--- config.mk ---
export PLATFORM = ihp-sg13g2
export DESIGN_NAME = serial_paralelo_param
export DESIGN_NICKNAME = d
export VERILOG_FILES = /design/src/rtl/serial_paralelo_param.sv
export SDC_FILE = /design/constraint.sdc
export NUM_CORES = 1
export LEC_CHECK = 0
export BUFFER_PORTS_ARGS = -buffer_cell sg13g2_buf_2
export CORE_AREA = 25 25 88 91
export DETAILED_ROUTE_END_ITERATION = 12
export DIE_AREA = 0 0 113 116
export PLACE_DENSITY_LB_ADDON = 0.25
export SYNTH_ARGS = -nofsm -noshare
export SYNTH_HDL_FRONTEND = slang
export SYNTH_SLANG_ARGS = --single-unit
--- constraint.sdc ---
create_clock -name clk_32f -period 3.2 [get_ports clk_32f]
set_input_delay 0 -clock clk_32f [delete_from_list [all_inputs] [get_ports clk_32f]]
set_output_delay 0 -clock clk_32f [all_outputs]
set_load 0.03 [all_outputs]
--- src/rtl/serial_paralelo_param.sv ---
// Parametrised serial-to-parallel receiver: MSB-first bit stream, bit-level COM
// alignment, lock after LOCK_COUNT aligned COMs, WIDTH-bit data words with a valid strobe.
module serial_paralelo_param #(
    parameter int               WIDTH      = 8,
    parameter logic [WIDTH-1:0] COM        = 8'hBC,
    parameter logic [WIDTH-1:0] IDL        = 8'h7C,
    parameter int               LOCK_COUNT = 4
) (
    input  logic             clk_32f,
    input  logic             reset,
    input  logic             data_in,
    input  logic             resync,
    output logic             active,
    output logic             valid_out,
    output logic [WIDTH-1:0] data_out,
    output logic             sym_strobe
);

    localparam int BW = (WIDTH > 1) ? $clog2(WIDTH) : 1;
    localparam int CW = (LOCK_COUNT > 0) ? $clog2(LOCK_COUNT + 1) : 1;
    localparam logic [BW-1:0] LAST_BIT = BW'(WIDTH - 1);
    localparam logic [CW-1:0] LOCK_CW  = CW'(LOCK_COUNT);

    typedef enum logic [1:0] {
        ST_SEARCH = 2'd0,
        ST_ALIGN  = 2'd1,
        ST_ACTIVE = 2'd2
    } state_t;

    // Only the newest WIDTH-1 history bits are kept; they form the next compare window.
    logic [WIDTH-2:0] sr_r;
    logic [WIDTH-1:0] sr_next_s;
    logic [BW-1:0]    bit_cnt_r, bit_cnt_n_s;
    logic [CW-1:0]    com_cnt_r, com_cnt_n_s, com_inc_s;
    state_t           state_r, state_n_s;
    logic [WIDTH-1:0] data_n_s;
    logic             valid_n_s, strobe_n_s, boundary_s;

    function automatic logic is_ctrl(input logic [WIDTH-1:0] sym);
        return (sym == COM) || (sym == IDL);
    endfunction

    assign sr_next_s  = {sr_r, data_in};
    assign boundary_s = (bit_cnt_r == LAST_BIT);
    assign com_inc_s  = (com_cnt_r == LOCK_CW) ? com_cnt_r : com_cnt_r + CW'(1);

    // Next-state, counter and output-word decode; resync overrides everything.
    always_comb begin
        state_n_s   = state_r;
        bit_cnt_n_s = bit_cnt_r;
        com_cnt_n_s = com_cnt_r;
        data_n_s    = data_out;
        valid_n_s   = 1'b0;
        strobe_n_s  = 1'b0;
        if (resync) begin
            state_n_s   = ST_SEARCH;
            com_cnt_n_s = {CW{1'b0}};
            bit_cnt_n_s = {BW{1'b0}};
        end else begin
            case (state_r)
                ST_SEARCH: begin
                    bit_cnt_n_s = {BW{1'b0}};
                    if (sr_next_s == COM) begin
                        com_cnt_n_s = CW'(1);
                        state_n_s   = (LOCK_COUNT == 1) ? ST_ACTIVE : ST_ALIGN;
                    end else begin
                        com_cnt_n_s = {CW{1'b0}};
                    end
                end
                ST_ALIGN: begin
                    bit_cnt_n_s = boundary_s ? {BW{1'b0}} : bit_cnt_r + BW'(1);
                    if (boundary_s) begin
                        strobe_n_s = 1'b1;
                        if (sr_next_s == COM) begin
                            com_cnt_n_s = com_inc_s;
                            state_n_s   = (com_inc_s >= LOCK_CW) ? ST_ACTIVE : ST_ALIGN;
                        end else begin
                            com_cnt_n_s = {CW{1'b0}};
                            state_n_s   = ST_SEARCH;
                        end
                    end else begin
                        state_n_s = ST_ALIGN;
                    end
                end
                ST_ACTIVE: begin
                    bit_cnt_n_s = boundary_s ? {BW{1'b0}} : bit_cnt_r + BW'(1);
                    if (boundary_s) begin
                        strobe_n_s = 1'b1;
                        if (!is_ctrl(sr_next_s)) begin
                            data_n_s  = sr_next_s;
                            valid_n_s = 1'b1;
                        end else begin
                            valid_n_s = 1'b0;
                        end
                    end else begin
                        strobe_n_s = 1'b0;
                    end
                end
                default: begin
                    state_n_s   = ST_SEARCH;
                    bit_cnt_n_s = {BW{1'b0}};
                    com_cnt_n_s = {CW{1'b0}};
                end
            endcase
        end
    end

    // State, history and registered outputs.
    always_ff @(posedge clk_32f or negedge reset) begin
        if (!reset) begin
            state_r    <= ST_SEARCH;
            sr_r       <= {(WIDTH-1){1'b0}};
            bit_cnt_r  <= {BW{1'b0}};
            com_cnt_r  <= {CW{1'b0}};
            active     <= 1'b0;
            valid_out  <= 1'b0;
            data_out   <= {WIDTH{1'b0}};
            sym_strobe <= 1'b0;
        end else begin
            state_r    <= state_n_s;
            sr_r       <= sr_next_s[WIDTH-2:0];
            bit_cnt_r  <= bit_cnt_n_s;
            com_cnt_r  <= com_cnt_n_s;
            active     <= (state_n_s == ST_ACTIVE);
            valid_out  <= valid_n_s;
            data_out   <= data_n_s;
            sym_strobe <= strobe_n_s;
        end
    end

endmodule

--- ihp-sg13g2_excerpts/config.mk ---
# Excerpt of ihp-sg13g2/config.mk
# The design's config.mk overrides what is set with ?=.
export DONT_USE_CELLS += \
sg13g2_lgcp_1 \
sg13g2_sighold \
sg13g2_slgcp_1 \
sg13g2_dfrbp_2
export IO_PLACER_V ?= Metal2
export IO_PLACER_H ?= Metal3
export MIN_ROUTING_LAYER    ?= Metal2
export MAX_ROUTING_LAYER    ?= Metal5
--- ihp-sg13g2_excerpts/tech.lef ---
# Excerpt of ihp-sg13g2/lef/sg13g2_tech.lef
LAYER Metal1
  TYPE ROUTING ;
  DIRECTION HORIZONTAL ;
  PITCH 0.42 ;
  WIDTH 0.16 ;
END Metal1
LAYER Metal2
  TYPE ROUTING ;
  DIRECTION VERTICAL ;
  PITCH 0.48 ;
  WIDTH 0.20 ;
END Metal2
LAYER Metal3
  TYPE ROUTING ;
  DIRECTION HORIZONTAL ;
  PITCH 0.42 ;
  WIDTH 0.20 ;
END Metal3
LAYER Metal4
  TYPE ROUTING ;
  DIRECTION VERTICAL ;
  PITCH 0.48 ;
  WIDTH 0.20 ;
END Metal4
LAYER Metal5
  TYPE ROUTING ;
  DIRECTION HORIZONTAL ;
  PITCH 0.42 ;
  WIDTH 0.20 ;
END Metal5
# Excerpt of ihp-sg13g2/lef/sg13g2_stdcell.lef
SITE CoreSite
  CLASS CORE ;
  SIZE 0.48 BY 3.78 ;
END CoreSite
--- ihp-sg13g2_excerpts/setRC.tcl ---
# Excerpt of ihp-sg13g2/setRC.tcl
# Resistance in kohm and capacitance in pF, per um of wire. Final timing uses extracted values instead.
set_layer_rc -layer Metal2 -resistance 2.53519E-03 -capacitance 1.69121E-04
set_layer_rc -layer Metal3 -resistance 1.54329E-03 -capacitance 1.82832E-04
set_layer_rc -layer Metal4 -resistance 6.31424E-04 -capacitance 1.66454E-04
set_layer_rc -layer Metal5 -resistance 6.84051E-04 -capacitance 8.57431E-05
set_wire_rc -signal -resistance 2.07259E-03 -capacitance 1.73072E-04
set_wire_rc -clock -resistance 2.48603E-03 -capacitance 1.44812E-04
--- ihp-sg13g2_excerpts/cells.lib ---
/* Excerpt of the cell library that the flow read, with its values unchanged. Cells: for some kinds
   of gate, the type with the most total area after synthesis of the first run. It also covers part
   of the worst setup path after synthesis of the first run. Some of that path's arcs have their
   delay table, with only the index points near the path's slews and loads. Where several tables fit
   an arc's edges, the slowest sets its delay; tables that set no delay on this path are left out.
   Other cells, attributes and tables are omitted. */
/* ihp-sg13g2/lib/sg13g2_stdcell_typ_1p20V_25C.lib */
library (sg13g2_stdcell_typ_1p20V_25C) {
  delay_model : table_lookup;
  capacitive_load_unit (1,pf);
  leakage_power_unit : "1pW";
  time_unit : "1ns";
  voltage_unit : "1V";
  input_threshold_pct_fall : 50;
  input_threshold_pct_rise : 50;
  nom_temperature : 25;
  nom_voltage : 1.2;
  output_threshold_pct_fall : 50;
  output_threshold_pct_rise : 50;
  slew_lower_threshold_pct_fall : 20;
  slew_lower_threshold_pct_rise : 20;
  slew_upper_threshold_pct_fall : 80;
  slew_upper_threshold_pct_rise : 80;
  operating_conditions (sg13g2_stdcell_typ_1p20V_25C) {
    process : 1;
    temperature : 25;
    voltage : 1.2;
  }
  lu_table_template (TIMING_DELAY_7x7ds1) {
    variable_1 : input_net_transition;
    variable_2 : total_output_net_capacitance;
  }
  cell (sg13g2_a21oi_2) {
    area : 14.5152;
    pin (Y) {
      direction : "output";
      function : "!((A1*A2)+B1)";
      max_capacitance : 0.6;
      timing () {
        related_pin : "B1";
        timing_sense : negative_unate;
        timing_type : combinational;
        when : "(A1 * !A2)";
        cell_rise (TIMING_DELAY_7x7ds1) {
          index_1 ("0.0966, 0.174, 0.3294, 0.6408");
          index_2 ("0.001, 0.0468, 0.078");
          values ( \
            "0.0660543, 0.212434, 0.303201", \
            "0.0811689, 0.246335, 0.338157", \
            "0.101726, 0.305888, 0.406276", \
            "0.129708, 0.396979, 0.519972" \
          );
        }
      }
    }
    pin (A1) {
      direction : "input";
      capacitance : 0.00581304;
      rise_capacitance : 0.00575811;
      fall_capacitance : 0.00586796;
    }
    pin (A2) {
      direction : "input";
      capacitance : 0.00608028;
      rise_capacitance : 0.00617136;
      fall_capacitance : 0.0059892;
    }
    pin (B1) {
      direction : "input";
      capacitance : 0.00564011;
      rise_capacitance : 0.00578165;
      fall_capacitance : 0.00549856;
    }
  }
  cell (sg13g2_dfrbpq_1) {
    area : 48.9888;
    cell_leakage_power : 510.516;
    pin (Q) {
      direction : "output";
      function : "IQ";
      max_capacitance : 0.3;
      timing () {
        related_pin : "CLK";
        timing_sense : non_unate;
        timing_type : rising_edge;
        cell_rise (TIMING_DELAY_7x7ds1) {
          index_1 ("0.0186, 0.0966");
          index_2 ("0.0234, 0.039, 0.0648");
          values ( \
            "0.221556, 0.264872, 0.336742", \
            "0.259702, 0.303134, 0.374646" \
          );
        }
      }
    }
    pin (CLK) {
      direction : "input";
      capacitance : 0.00276968;
      rise_capacitance : 0.00296935;
      fall_capacitance : 0.00253673;
    }
    pin (D) {
      direction : "input";
      capacitance : 0.00141962;
      rise_capacitance : 0.00140953;
      fall_capacitance : 0.00142972;
    }
    pin (RESET_B) {
      direction : "input";
      capacitance : 0.00508666;
      rise_capacitance : 0.00509659;
      fall_capacitance : 0.00507838;
    }
    ff (IQ,IQN) {
      clear : "RESET_B'";
      clocked_on : "CLK";
      next_state : "D";
    }
  }
  cell (sg13g2_mux2_1) {
    area : 18.144;
    cell_leakage_power : 246.339;
    pin (X) {
      direction : "output";
      function : "(!S*A0)+(S*A1)";
      max_capacitance : 0.3;
      timing () {
        related_pin : "S";
        timing_sense : negative_unate;
        timing_type : combinational;
        when : "(A0 * !A1)";
        cell_fall (TIMING_DELAY_7x7ds1) {
          index_1 ("0.0966, 0.174");
          index_2 ("0.001, 0.0234");
          values ( \
            "0.171992, 0.237997", \
            "0.193266, 0.259153" \
          );
        }
      }
    }
    pin (A0) {
      direction : "input";
      capacitance : 0.00278055;
      rise_capacitance : 0.00282301;
      fall_capacitance : 0.00273808;
    }
    pin (A1) {
      direction : "input";
      capacitance : 0.00288461;
      rise_capacitance : 0.0029269;
      fall_capacitance : 0.00284232;
    }
    pin (S) {
      direction : "input";
      capacitance : 0.00505031;
      rise_capacitance : 0.00509659;
      fall_capacitance : 0.00500403;
    }
  }
  cell (sg13g2_nand3b_1) {
    area : 12.7008;
    pin (Y) {
      direction : "output";
      function : "!(!A_N*B*C)";
      max_capacitance : 0.3;
      timing () {
        related_pin : "B";
        timing_sense : negative_unate;
        timing_type : combinational;
        cell_fall (TIMING_DELAY_7x7ds1) {
          index_1 ("0.0186, 0.0966");
          index_2 ("0.001, 0.0234");
          values ( \
            "0.0562315, 0.19242", \
            "0.0810279, 0.225939" \
          );
        }
      }
    }
    pin (A_N) {
      direction : "input";
      capacitance : 0.00222256;
      rise_capacitance : 0.00225252;
      fall_capacitance : 0.00219259;
    }
    pin (B) {
      direction : "input";
      capacitance : 0.00297309;
      rise_capacitance : 0.00307879;
      fall_capacitance : 0.00286738;
    }
    pin (C) {
      direction : "input";
      capacitance : 0.00298984;
      rise_capacitance : 0.00311115;
      fall_capacitance : 0.00286853;
    }
  }
  cell (sg13g2_nor2b_2) {
    area : 12.7008;
    pin (Y) {
      direction : "output";
      function : "!(A+!B_N)";
      max_capacitance : 0.6;
      timing () {
        related_pin : "B_N";
        timing_sense : positive_unate;
        timing_type : combinational;
        cell_rise (TIMING_DELAY_7x7ds1) {
          index_1 ("0.0966, 0.174, 0.3294, 0.6408");
          index_2 ("0.001, 0.0468, 0.078");
          values ( \
            "0.116584, 0.252127, 0.34221", \
            "0.14183, 0.278166, 0.368214", \
            "0.178896, 0.316831, 0.406917", \
            "0.230183, 0.372619, 0.462722" \
          );
        }
      }
    }
    pin (A) {
      direction : "input";
      capacitance : 0.00567165;
      rise_capacitance : 0.00582798;
      fall_capacitance : 0.00551533;
    }
    pin (B_N) {
      direction : "input";
      capacitance : 0.00268047;
      rise_capacitance : 0.00272502;
      fall_capacitance : 0.00263592;
    }
  }
  cell (sg13g2_o21ai_1) {
    area : 9.072;
    cell_leakage_power : 126.64;
    pin (Y) {
      direction : "output";
      function : "!((A1+A2)*B1)";
      max_capacitance : 0.3;
    }
    pin (A1) {
      direction : "input";
      capacitance : 0.00337155;
      rise_capacitance : 0.00346418;
      fall_capacitance : 0.00327892;
    }
    pin (A2) {
      direction : "input";
      capacitance : 0.0033406;
      rise_capacitance : 0.00352754;
      fall_capacitance : 0.00315366;
    }
    pin (B1) {
      direction : "input";
      capacitance : 0.00320963;
      rise_capacitance : 0.00329962;
      fall_capacitance : 0.00311964;
    }
  }
}
Word level (Yosys, flattened, before mapping) --
Index checks and enable logic that the tools add are counted. Widths: inputs -> output; s select.
Word-level totals: bits of input ports 4, logic and storage cells 49, register bits 26, output and inout bits 11
Operators by class: add/sub/neg operators 2, magnitude comparators 1, mux-type cells 22, bitwise gates (word level) 2, reductions and logical operators 5, eq/ne operators 9
Operators with widths (count):
- $mux 3 | 7
- $mux 2 | 5
- $pmux 3 s3 | 1
- $eq 8x7->1 const B | 1
- $eq 8x8->1 const B | 1
- $mux 1 | 8
- $add 3x1->3 const B | 2
- $eq 3x3->1 const B | 2
- $pmux 2 s3 | 1
- $eq 2x2->1 const B | 2
- $reduce_and 4->1 | 1
- $ge 3x3->1 const B | 1
- $ne 3x3->1 const B | 1
- $eq 2x1->1 const B | 1
- $logic_not 2->1 | 1
- $ne 2x2->1 const B | 1
- $not 1->1 | 2
- $reduce_and 2->1 | 1
- $reduce_or 2->1 | 1
- $logic_or 1x1->1 | 1

Logic depth before layout (Yosys ltp) --
Gate-level depths: netlist of the first run.
depth after elaboration 9, gate-level depth with buffers 4, depth with buffers taken out 4

Worst setup path before layout of the first run --
Ideal clock, no wire load.
path type register to register, start point register state_r[1], end point register data_out[2], clock period less this slack 1.105 ns, data required time 3.078 ns, setup time 0.122 ns, stages on the path, launching flop included 5, data arrival time 0.983 ns, setup slack 2.095 ns, path buffers 0, cell sequence dfrbpq_1 nor2b_2 nand3b_1 a21oi_2 mux2_1
Between the ends: word-level cells in the longest chain between the ends 2
Ends and longest elaborated chain:
- start: declaration | RTL line 35 | state_t state_r, state_n_s;
- start signal: assignment | RTL line 120 | state_r <= state_n_s;
- $eq 2x2->1 | RTL line 60 | case (state_r)
- $reduce_and 4->1 (no source line)
- end signal: assignment | RTL line 117 | data_out <= {WIDTH{1'b0}};
- end signal: assignment | RTL line 126 | data_out <= data_n_s;
- end: declaration | RTL line 15 | output logic [WIDTH-1:0] data_out,
No other way between the ends. A chain may end at the register's enable or synchronous reset.

Final worst setup path of the first run --
start point register bit_cnt_r[0], end point register data_out[4]
Between the ends: word-level cells in the longest chain between the ends 2
Ends and longest elaborated chain:
- start: declaration | RTL line 33 | logic [BW-1:0] bit_cnt_r, bit_cnt_n_s;
- start signal: assignment | RTL line 113 | bit_cnt_r <= {BW{1'b0}};
- start signal: assignment | RTL line 122 | bit_cnt_r <= bit_cnt_n_s;
- $eq 3x3->1 | RTL line 44 | assign boundary_s = (bit_cnt_r == LAST_BIT);
- $reduce_and 4->1 (no source line)
No other way between the ends.

Cells and area after synthesis of the first run, for the excerpt's cell types --
Cells by type:
- dfrbpq_1 | count 25, area of all instances 1224.7 um^2
- o21ai_1 | count 11, area of all instances 99.8 um^2
- mux2_1 | count 5, area of all instances 90.7 um^2
- nand3b_1 | count 4, area of all instances 50.8 um^2
- a21oi_2 | count 1, area of all instances 14.5 um^2
- nor2b_2 | count 1, area of all instances 12.7 um^2
- other types (18) | count 46, area of all instances 419.1 um^2
- total | count 93, area of all instances 1912.3 um^2

Cell delays on the worst setup path before layout of the first run --
Ideal clock, no wire load.
Start of the path: path type register to register, clock arrival at the launching flip-flop 0.0000 ns
Arcs:
- dfrbpq_1 | arc CLK to Q, transitions rise to rise, slew at the input 0.0000 ns, fanout 5, load capacitance 0.0419 pF, cell delay 0.2637 ns
- nor2b_2 | arc B_N to Y, transitions rise to rise, slew at the input 0.1770 ns, fanout 3, load capacitance 0.0096 pF, cell delay 0.1680 ns
- nand3b_1 | arc B to Y, transitions rise to fall, slew at the input 0.0635 ns, fanout 5, load capacitance 0.0181 pF, cell delay 0.1784 ns
- a21oi_2 | arc B1 to Y, transitions fall to rise, slew at the input 0.1743 ns, fanout 7, load capacitance 0.0288 pF, cell delay 0.1817 ns
- mux2_1 | arc S to X, transitions rise to fall, slew at the input 0.1614 ns, fanout 1, load capacitance 0.0014 pF, cell delay 0.1911 ns
At the end point: data arrival time 0.9829 ns, data required time 3.0776 ns, setup slack 2.0947 ns

==> impl_metrics.py, run 1 <==
metrics = {
    "timing": {
        "max_slew_margin_pct": 89.2,
        "fanout_violations": 0,
        "max_freq_mhz": 753,
        "hold_viol": 0,
        "timing.final.crit_period_ns": 1.33,
        "finalClockSkew_ns": 0.00290,
        "rsz0062_at_grt": "false",
        "setup_viol_count_final": 0,
        "worst_slew_pin_slew_ns": 0.271,
        "setup-tns-final_ns": 0,
        "drv_slew": 0,
        "post-route-period-util_pct": 41.5,
        "setup_slack_ns": 1.87,
    },
    "job": {
        "cap_viol_max_count": 0,
    },
    "detailed_routing": {
        "via_per_inst": 6.00,
        "vias": 726,
        "drt-initial-drc-count": 75,
        "postRouteAntennaNets": 0,
        "drt-wirelength-per-cell_um": 24.0,
        "first_pass_iters": 4,
        "drc": 0,
        "wirelength_um": 2910,
    },
    "floorplanning": {
        "tapCellCount": 0,
        "start_util_pct": 47.7,
        "core_area_sq_um": 4010,
        "die_w_um": 113,
        "dieArea_sq_um": 13100,
        "die_h_um": 116,
        "rows": 17,
        "ios": 15,
    },
    "clock_tree": {
        "clock_path_buffers": 2,
        "cts_tree": "done",
        "cts_setup_buffers": 0,
        "cts.sinks": 25,
        "clk_pin_slew_ns": 0.07,
        "cts-resized-gates": 0,
        "clock-root-buffer": "buf_2",
        "clk-insertion-delay-late_ns": 0.20,
        "cts_buffers": 5,
        "h-tree-depth": 2,
        "cts.hold.buffers_added": 2,
    },
    "critical_path": {
        "startpoint": "bit_cnt_r[0]",
        "reg2reg_slack_ns": 1.87,
        "slowest_stage": "nand3b_1",
        "end_kind": "flop",
        "cp.arrival_ns": 1.42,
        "cp_num_buf_inv": 0,
        "regToRegStartpoint": "bit_cnt_r[0]",
        "worstSetupPathType": "reg2reg",
        "endpoint": "data_out[4]",
        "worst-path-max-fanout": 7,
        "crit_chain": "nand3_1, nand3b_1, a21oi_2, mux2_1",
        "cp.required_ns": 3.29,
        "worst_r2r_path_depth": 4,
        "start_kind": "flop",
        "cp.depth": 4,
        "rr_endpoint": "data_out[4]",
        "crit_family": "simple AND/OR/NAND/NOR gates",
        "critPathMaxStageDelay_ns": 0.29,
    },
    "synthesis": {
        "synth.top_cell.area_share_pct": 64.0,
        "synthTopCellsByArea": "dfrbpq_1, o21ai_1, mux2_1",
        "avgSynthCellArea_sq_um": 20.6,
        "yosysUniqueCellTypes": 24,
        "syn_area_sq_um": 1910,
        "yosysTopAreaCell": "dfrbpq_1",
        "synth_top_flop_cell": "dfrbpq_1",
        "yosysSeqAreaShare_pct": 64.0,
        "ys_seq_elements": 25,
        "yosys_warnings": 1,
        "syn_inst": 93,
        "syn-num-nets": 97,
    },
    "cells_and_area": {
        "fin_cells": 121,
        "layout_common_cells": "dfrbpq_1, buf_2, o21ai_1",
        "nets": 124,
        "final_common_cell": "dfrbpq_1",
        "drive_above_1_share_pct": 17.4,
        "diodes": 0,
        "syn_to_final_growth_pct": 13.6,
    },
    "global_routing": {
        "overflow": 0,
        "grt_pass1_vias": 765,
        "track_usage_pct": 3.40,
        "antenna_found_initial": 0,
        "grt_pass1_wl_um": 4740,
        "grt_start_max_net_pins": 9,
    },
    "power_and_ir_drop": {
        "finalPower_mw": 0.528,
        "power_leakage_nw": 124,
        "vdd_drop_max_v": 0.000594,
        "powerDensity_nw_per_um2": 243,
    },
    "placement": {
        "numPortBuffers": 14,
        "place.gp.congestion": 0.508,
        "placedCellCount": 110,
        "dp_slack_ns": 1.90,
        "post-dp-hpwl_um": 2250,
    },
    "hold_path": {
        "hold_path_class": "reg2reg",
    },
    "run_status": {
        "status": "finished clean",
    },
}
kinds of logic after synthesis:
kind of cell | synth area share [%]
compound gates | 8.25
xor+xnor | 3.80
buf+inv | 1.71
flops | 64.0
mux | 4.74
simple gates | 17.5
power breakdown:
group | switching [mW] | total, mW | internal [mW]
clock network | 0.0628 | 0.0971 | 0.0342
registers | 0.00268 | 0.419 | 0.416
logic | 0.00704 | 0.0119 | 0.00488
registers in the layout, indices dropped and copies added (netlist names):
| name | flops |
|---|---|
| data_out | 8 |
| bit_cnt_r | 3 |
| valid_out | 1 |
| com_cnt_r | 3 |
| sr_r | 7 |
| state_r | 2 |
| sym_strobe | 1 |
metal layers:
metal,GRT usage (%),routed length (um),vias to the layer above
Metal5,0,0,-
Metal2,8.30,1590,320
Metal4,0,14,0
Metal3,5.54,1300,10
Metal1,-,-,396
through the flow:
| stage | instance area (sq um) | util [%] | hold WS [ns] |
|---|---|---|---|
| floorplan | 1910 | - | 0.0322 |
| detailed placement | 2060 | 51.4 | 0.110 |
| CTS | 2160 | 53.8 | 0.00301 |
| global route | 2170 | 54.2 | 0.248 |
| global placement | 2060 | 51.4 | 0.107 |
| finish | 2170 | 54.2 | 0.235 |
worst min-delay path by stage:
stage                     startpoint           end  slack, ns  depth (start not counted)
after CTS                      reset  com_cnt_r[1]      0.003                          1
after floorplan              data_in       sr_r[0]       0.03                          0
after detailed placement     data_in       sr_r[0]       0.11                          1
after global routing         sr_r[2]       sr_r[3]       0.25                          0
final                        sr_r[2]       sr_r[3]       0.24                          0
after global placement       data_in       sr_r[0]       0.11                          1
cells in the mapped netlist (2+ instances only):
library cell  instances
nand3b_1              4
nand3_1               2
nor3_1                2
dfrbpq_1             25
mux2_1                5
a22oi_1               2
xor2_1                3
nand2_1               7
nor2_1                9
o21ai_1              11
xnor2_1               2
nor2b_1               4
inv_1                 6
cell type report:
cell class	count	area, sq um
clock buffers	5	45.4
flip-flops and latches	25	1220
repair buffers	20	198
multi-input cells	62	655
fillers	223	1840
clock inverters	3	16.3
inverters	6	32.7
No activity file was read; power rests on OpenSTA's default activity.
==> inputs of run 2 (changes only) <==
- ABC_AREA: unset -> 1
- CORE_AREA: 25 25 88 91 -> unset
- CORE_MARGIN: unset -> 25
- CORE_UTILIZATION: unset -> 50
- DIE_AREA: 0 0 113 116 -> unset
- clock period: 3.2 -> 1.1 ns (I/O delays scaled with it)
==> run 2 against run 1 <==
Against the previous run:
- core utilization grew 5.7 points
- clock skew is 0.0059 ns higher
- synthesized cell count up 28%
- global-route usage up 0.39 points
- wire length increased by 9.5%
- area after synthesis is 5.1% higher
- clock-buffer cell count stayed put
- cell count is 25% higher
- non-clock buffer count increased by 5
- first-iteration DRC count decreased by 28%
- critical path type unchanged
- largest power group unchanged
==> impl_metrics.py, run 2 <==
metrics = {
    "critical_path": {
        "cp.depth": 7,
        "slowest_stage": "dfrbpq_1",
        "regToRegStartpoint": "bit_cnt_r[1]",
        "start_kind": "flop",
        "worst-path-max-fanout": 8,
        "cp.arrival_ns": 1.10,
        "worst_r2r_path_depth": 7,
        "reg2reg_slack_ns": 0.11,
        "cp.required_ns": 1.20,
        "crit_chain": "nand3_1, buf_1, inv_2, nand2_2, nor2_2, nand3_1, nand2_1",
        "critPathMaxStageDelay_ns": 0.22,
        "cp_common_cell": "nand3_1",
        "rr_endpoint": "data_out[5]",
        "end_kind": "flop",
        "worstSetupPathType": "reg2reg",
        "crit_family": "simple AND/OR/NAND/NOR gates",
        "cp_num_buf_inv": 2,
    },
    "clock_tree": {
        "cts_buffers": 5,
        "clk_pin_slew_ns": 0.08,
        "clock-root-buffer": "buf_2",
        "h-tree-depth": 2,
        "cts_tree": "done",
        "clock_path_buffers": 2,
        "cts.sinks": 25,
        "clk-insertion-delay-late_ns": 0.21,
    },
    "timing": {
        "rsz0062_at_grt": "false",
        "fanout_violations": 0,
        "setup_viol_count_final": 0,
        "drv_slew": 0,
        "setup_slack_ns": 0.105,
        "hold_viol": 0,
        "post-route-period-util_pct": 90.4,
        "worst_slew_pin_slew_ns": 0.221,
        "timing.final.crit_period_ns": 0.995,
        "max_slew_margin_pct": 91.2,
        "setup-tns-final_ns": 0,
        "finalClockSkew_ns": 0.00877,
        "max_freq_mhz": 1010,
    },
    "power_and_ir_drop": {
        "power_leakage_nw": 104,
        "pwr-share-seq_pct": 79.1,
        "intPower_mw": 1.33,
        "powerDensity_nw_per_um2": 682,
        "pwr-share-comb_pct": 2.0,
        "switching_share_pct": 14.3,
        "finalPower_mw": 1.55,
        "p_switching_mw": 0.222,
        "power_frac_clock_pct": 18.9,
        "vdd_drop_max_v": 0.00442,
    },
    "placement": {
        "dp_slack_ns": 0.0657,
        "numPortBuffers": 14,
        "place.gp.congestion": 0.479,
        "placedCellCount": 139,
        "post-dp-hpwl_um": 2430,
    },
    "global_routing": {
        "grt_pass1_vias": 836,
        "track_usage_pct": 3.79,
        "grt_pass1_wl_um": 5130,
        "overflow": 0,
        "antenna_found_initial": 0,
        "grt_start_max_net_pins": 9,
    },
    "detailed_routing": {
        "drt-initial-drc-count": 54,
        "drt-metal2-wl_um": 1840,
        "drt-wirelength-per-cell_um": 21.1,
        "drc": 0,
        "route.metal3.wl_um": 1320,
        "wirelength_um": 3190,
        "first_pass_iters": 4,
        "vias": 798,
        "postRouteAntennaNets": 0,
        "via_per_inst": 5.28,
        "dr_wl_metal4_um": 26,
    },
    "cells_and_area": {
        "syn_to_final_growth_pct": 13.2,
        "largest-register": "data_out",
        "fin_cells": 151,
        "drive_above_1_share_pct": 24.5,
        "final_common_cell": "nand2_1",
        "layout_common_cells": "nand2_1, dfrbpq_1, buf_2",
        "nets": 154,
        "diodes": 0,
        "reg_top3": "data_out (8), sr_r (7)",
        "largest_reg_flops": 8,
    },
    "floorplanning": {
        "die_w_um": 113,
        "die_h_um": 113,
        "tapCellCount": 0,
        "core_area_sq_um": 3800,
        "dieArea_sq_um": 12900,
        "ios": 15,
        "start_util_pct": 52.9,
        "rows": 16,
    },
    "synthesis": {
        "avgSynthCellArea_sq_um": 16.9,
        "synth_top_flop_cell": "dfrbpq_1",
        "yosysSeqAreaShare_pct": 60.9,
        "syn_inst": 119,
        "synthTopCellsByArea": "dfrbpq_1, nand2_1, nand3_1",
        "synth.top_cell.area_share_pct": 60.9,
        "syn_area_sq_um": 2010,
        "yosysUniqueCellTypes": 15,
        "synthTopCellsByCount": "nand2_1, dfrbpq_1, nand3_1, nor2_1, inv_1",
        "yosysMostFrequentCell": "nand2_1",
        "syn-num-nets": 123,
        "yosys_warnings": 1,
        "ys_seq_elements": 25,
        "yosysTopAreaCell": "dfrbpq_1",
    },
    "hold_path": {
        "hold_path_class": "in2async",
    },
    "job": {
        "cap_viol_max_count": 0,
    },
    "run_status": {
        "status": "finished clean",
    },
}
-- run 2: cell count changes in the layout (fill, tap and decap cells not counted), sizes merged, moves of 6 or more --
cell   change
buf        +7
inv        +7
nand2     +34
nand3     +12
nor2       +6
o21ai     -11
-- run 2: worst max path at each step --
stage,from,end,slack (ns)
floorplan,state_r[1],data_out[6],0.18
global placement,state_r[1],data_out[6],0.11
detailed placement,state_r[1],data_out[7],0.07
CTS,sr_r[3],data_out[6],0.04
global route,sr_r[3],data_out[6],0.003
finish,bit_cnt_r[1],data_out[5],0.11
-- run 2: power groups by stage --
stage	Clock, mW	Combinational (mW)	Sequential [mW]
finish	0.293	0.0315	1.23
global route	0.339	0.0360	1.22
CTS	0.296	0.0319	1.23
detailed placement	0	0.0299	1.25
global placement	0	0.0284	1.25
floorplan	0	0.00917	1.25
-- run 2: layout make-up --
cell class              instances  area, sq um
clock buffers                   5         45.4
multi-input cells              80          697
inverters                      13         74.4
flip-flops and latches         25         1220
fillers                       213         1530
clock inverters                 3         16.3
repair buffers                 25          218
-- run 2: through the flow --
| step | cell area (sq um) | hold WS (ns) | utilization [%] |
|---|---|---|---|
| floorplan | 2010 | 0.0322 | - |
| global placement | 2170 | 0.113 | 57.2 |
| detailed placement | 2170 | 0.116 | 57.2 |
| CTS | 2250 | 0.0241 | 59.2 |
| global route | 2280 | 0.00505 | 59.8 |
| finish | 2280 | 0.0190 | 59.8 |
-- run 2: logic make-up (layout without fill, tap and decap cells) --
logic type	Yosys count	count (layout)	synth area share (%)
and+or+nand+nor	76	76	32.3
DFF	25	25	60.9
buffers and inverters	14	46	4.42
AOI/OAI and AO/OA	2	2	0.903
xor gates and xnor gates	2	2	1.44
-- run 2: per-layer routing --
layer	global-route usage (%)	vias to the layer above	part of all wire [%]
Metal2	10.2	338	58
Metal4	0	0	0.82
Metal3	5.53	6	41
Metal1	-	454	-
Metal5	0	-	0
-- run 2: timing repair --
item / CTS / global route
setup buffers: 0 / 3
endpoints found under the setup margin: 0 / 8
resized for setup: 0 / 1
hold buffers: 1 / 0
endpoints found under the hold margin: 2 / 0
==> inputs of run 3 (changes only) <==
- ABC_AREA: 1 -> unset
- CORE_UTILIZATION: 50 -> 49
==> run 3 against run 2 <==
Against the previous run:
- worst hold slack gained 0.015 ns
- global-route usage shrank 0.25 points
- highest routed layer unchanged
- clock-buffer cell count is the same
==> impl_metrics.py, run 3 (same netlist as run 1, synthesis figures left out) <==
metrics = {
    "detailed_routing": {
        "wirelength_um": 2980,
        "postRouteAntennaNets": 0,
        "via_per_inst": 5.90,
        "first_pass_iters": 3,
        "drt-wirelength-per-cell_um": 23.4,
        "drc": 0,
        "vias": 749,
        "drt-initial-drc-count": 37,
    },
    "timing": {
        "drv_slew": 0,
        "timing.final.crit_period_ns": 1.02,
        "setup-tns-final_ns": 0,
        "max_slew_margin_pct": 90.6,
        "finalClockSkew_ns": 0.00224,
        "post-route-period-util_pct": 92.3,
        "fanout_violations": 0,
        "setup_viol_count_final": 0,
        "rsz0062_at_grt": "false",
        "worst_slew_pin_slew_ns": 0.235,
        "hold_viol": 0,
        "max_freq_mhz": 985,
    },
    "global_routing": {
        "antenna_found_initial": 0,
        "grt_pass1_wl_um": 4830,
        "overflow": 0,
        "grt_start_max_net_pins": 9,
        "grt_pass1_vias": 775,
        "track_usage_pct": 3.54,
    },
    "power_and_ir_drop": {
        "powerDensity_nw_per_um2": 678,
        "power_leakage_nw": 104,
        "vdd_drop_max_v": 0.00485,
    },
    "clock_tree": {
        "clk_pin_slew_ns": 0.07,
        "clock_path_buffers": 2,
        "clock-root-buffer": "buf_2",
        "cts_buffers": 5,
        "cts_tree": "done",
        "cts.sinks": 25,
        "h-tree-depth": 2,
        "clk-insertion-delay-late_ns": 0.20,
    },
    "cells_and_area": {
        "multi_input_area_sq_um": 675,
        "largest-register": "data_out",
        "nets": 130,
        "drive_above_1_share_pct": 26.0,
        "seqCellArea_sq_um": 1230,
        "layout_common_cells": "dfrbpq_1, buf_2, o21ai_1",
        "syn_to_final_growth_pct": 19.1,
        "largest_reg_flops": 8,
        "final_util_pct": 60.8,
        "reg_top3": "data_out (8), sr_r (7)",
        "postLayoutCellArea_sq_um": 2280,
        "fillers": 188,
        "diodes": 0,
    },
    "run_status": {
        "status": "finished clean",
    },
    "placement": {
        "numPortBuffers": 14,
        "place_area_sq_um": 2130,
        "place.gp.congestion": 0.482,
        "post-dp-hpwl_um": 2240,
    },
    "critical_path": {
        "start_kind": "flop",
        "cp.arrival_ns": 1.11,
        "reg2reg_slack_ns": 0.08,
        "worst-path-max-fanout": 5,
        "end_kind": "flop",
        "worstSetupPathType": "reg2reg",
        "cp.required_ns": 1.19,
    },
    "job": {
        "cap_viol_max_count": 0,
    },
    "floorplanning": {
        "dieArea_sq_um": 12600,
        "die_h_um": 112,
        "die_w_um": 112,
        "ios": 15,
        "core_area_sq_um": 3740,
        "tapCellCount": 0,
        "rows": 16,
        "start_util_pct": 51.1,
    },
    "hold_path": {
        "hold_path_class": "in2async",
    },
}
-- run 3: changes by cell type in the layout (fill, tap and decap cells not counted), sizes merged, moves of 2 or more --
| cell | change |
|---|---|
| nand2 | -34 |
| inv | -7 |
| o21ai | +11 |
| nand3 | -12 |
| a22oi | +2 |
| nand3b | +4 |
| xor2 | +2 |
| nor2b | +4 |
| nor2 | -6 |
| nor3 | -3 |
| mux2 | +5 |
-- run 3: layout make-up --
class                           instances  area share, %
Clock inverter                          3          0.717
Multi-Input combinational cell         62           29.6
Clock buffer                            5           1.99
Timing Repair Buffer                   26           12.0
Sequential cell                        25           54.2
Inverter                                6           1.43
-- run 3: path summary, 6_finish.rpt --
| path | start | endpoint | depth (start not counted) |
|---|---|---|---|
| max | sr_r[3] | com_cnt_r[1] | 5 |
| min in group clk_32f | sr_r[2] | sr_r[3] | 0 |
| max in group asynchronous | reset | valid_out | 2 |
| max reg2reg | sr_r[3] | com_cnt_r[1] | 5 |
| min | reset | bit_cnt_r[1] | 1 |
| min reg2reg | sr_r[2] | sr_r[3] | 0 |
-- run 3: report_power, final --
group	total, mW	internal, mW	switching (mW)
Clock	0.281	0.0994	0.181
Combinational	0.0435	0.0195	0.0240
Sequential	1.22	1.21	0.00644
-- run 3: routing by layer --
layer	up-vias	routed length (um)	GRT usage, %
Metal2	341	1660	8.73
Metal4	0	7	0
Metal3	2	1310	5.78
Metal1	406	-	-
Metal5	-	0	0
-- run 3: timing repair --
item / 4_1_cts / 5_1_grt
gates resized for setup: 0 / 7
pin swaps: 1 / 2
hold endpoints to repair: 3 / 0
setup buffers: 1 / 2
setup endpoints to repair: 1 / 11
hold buffers: 2 / 0
-- run 3: through the flow --
step | total power, mW | worst slack [ns] | hold WS (ns) | instances
floorplan | 1.25 | 0.00711 | 0.0322 | 93
global placement | 1.28 | 0.0211 | 0.105 | 114
detailed placement | 1.28 | 0.0229 | 0.106 | 114
CTS | 1.55 | 0.0407 | 0.0306 | 125
global route | 1.58 | 0.00985 | 0.0287 | 127
finish | 1.54 | 0.0848 | 0.0341 | 127
-- run 3: worst max-delay path: stages, from the launching register on --
cell and delay [ns]:
dfrbpq_1 0.21, and4_2 0.21, nand4_1 0.13, buf_4 0.12, nor4_2 0.13, a21o_1 0.09
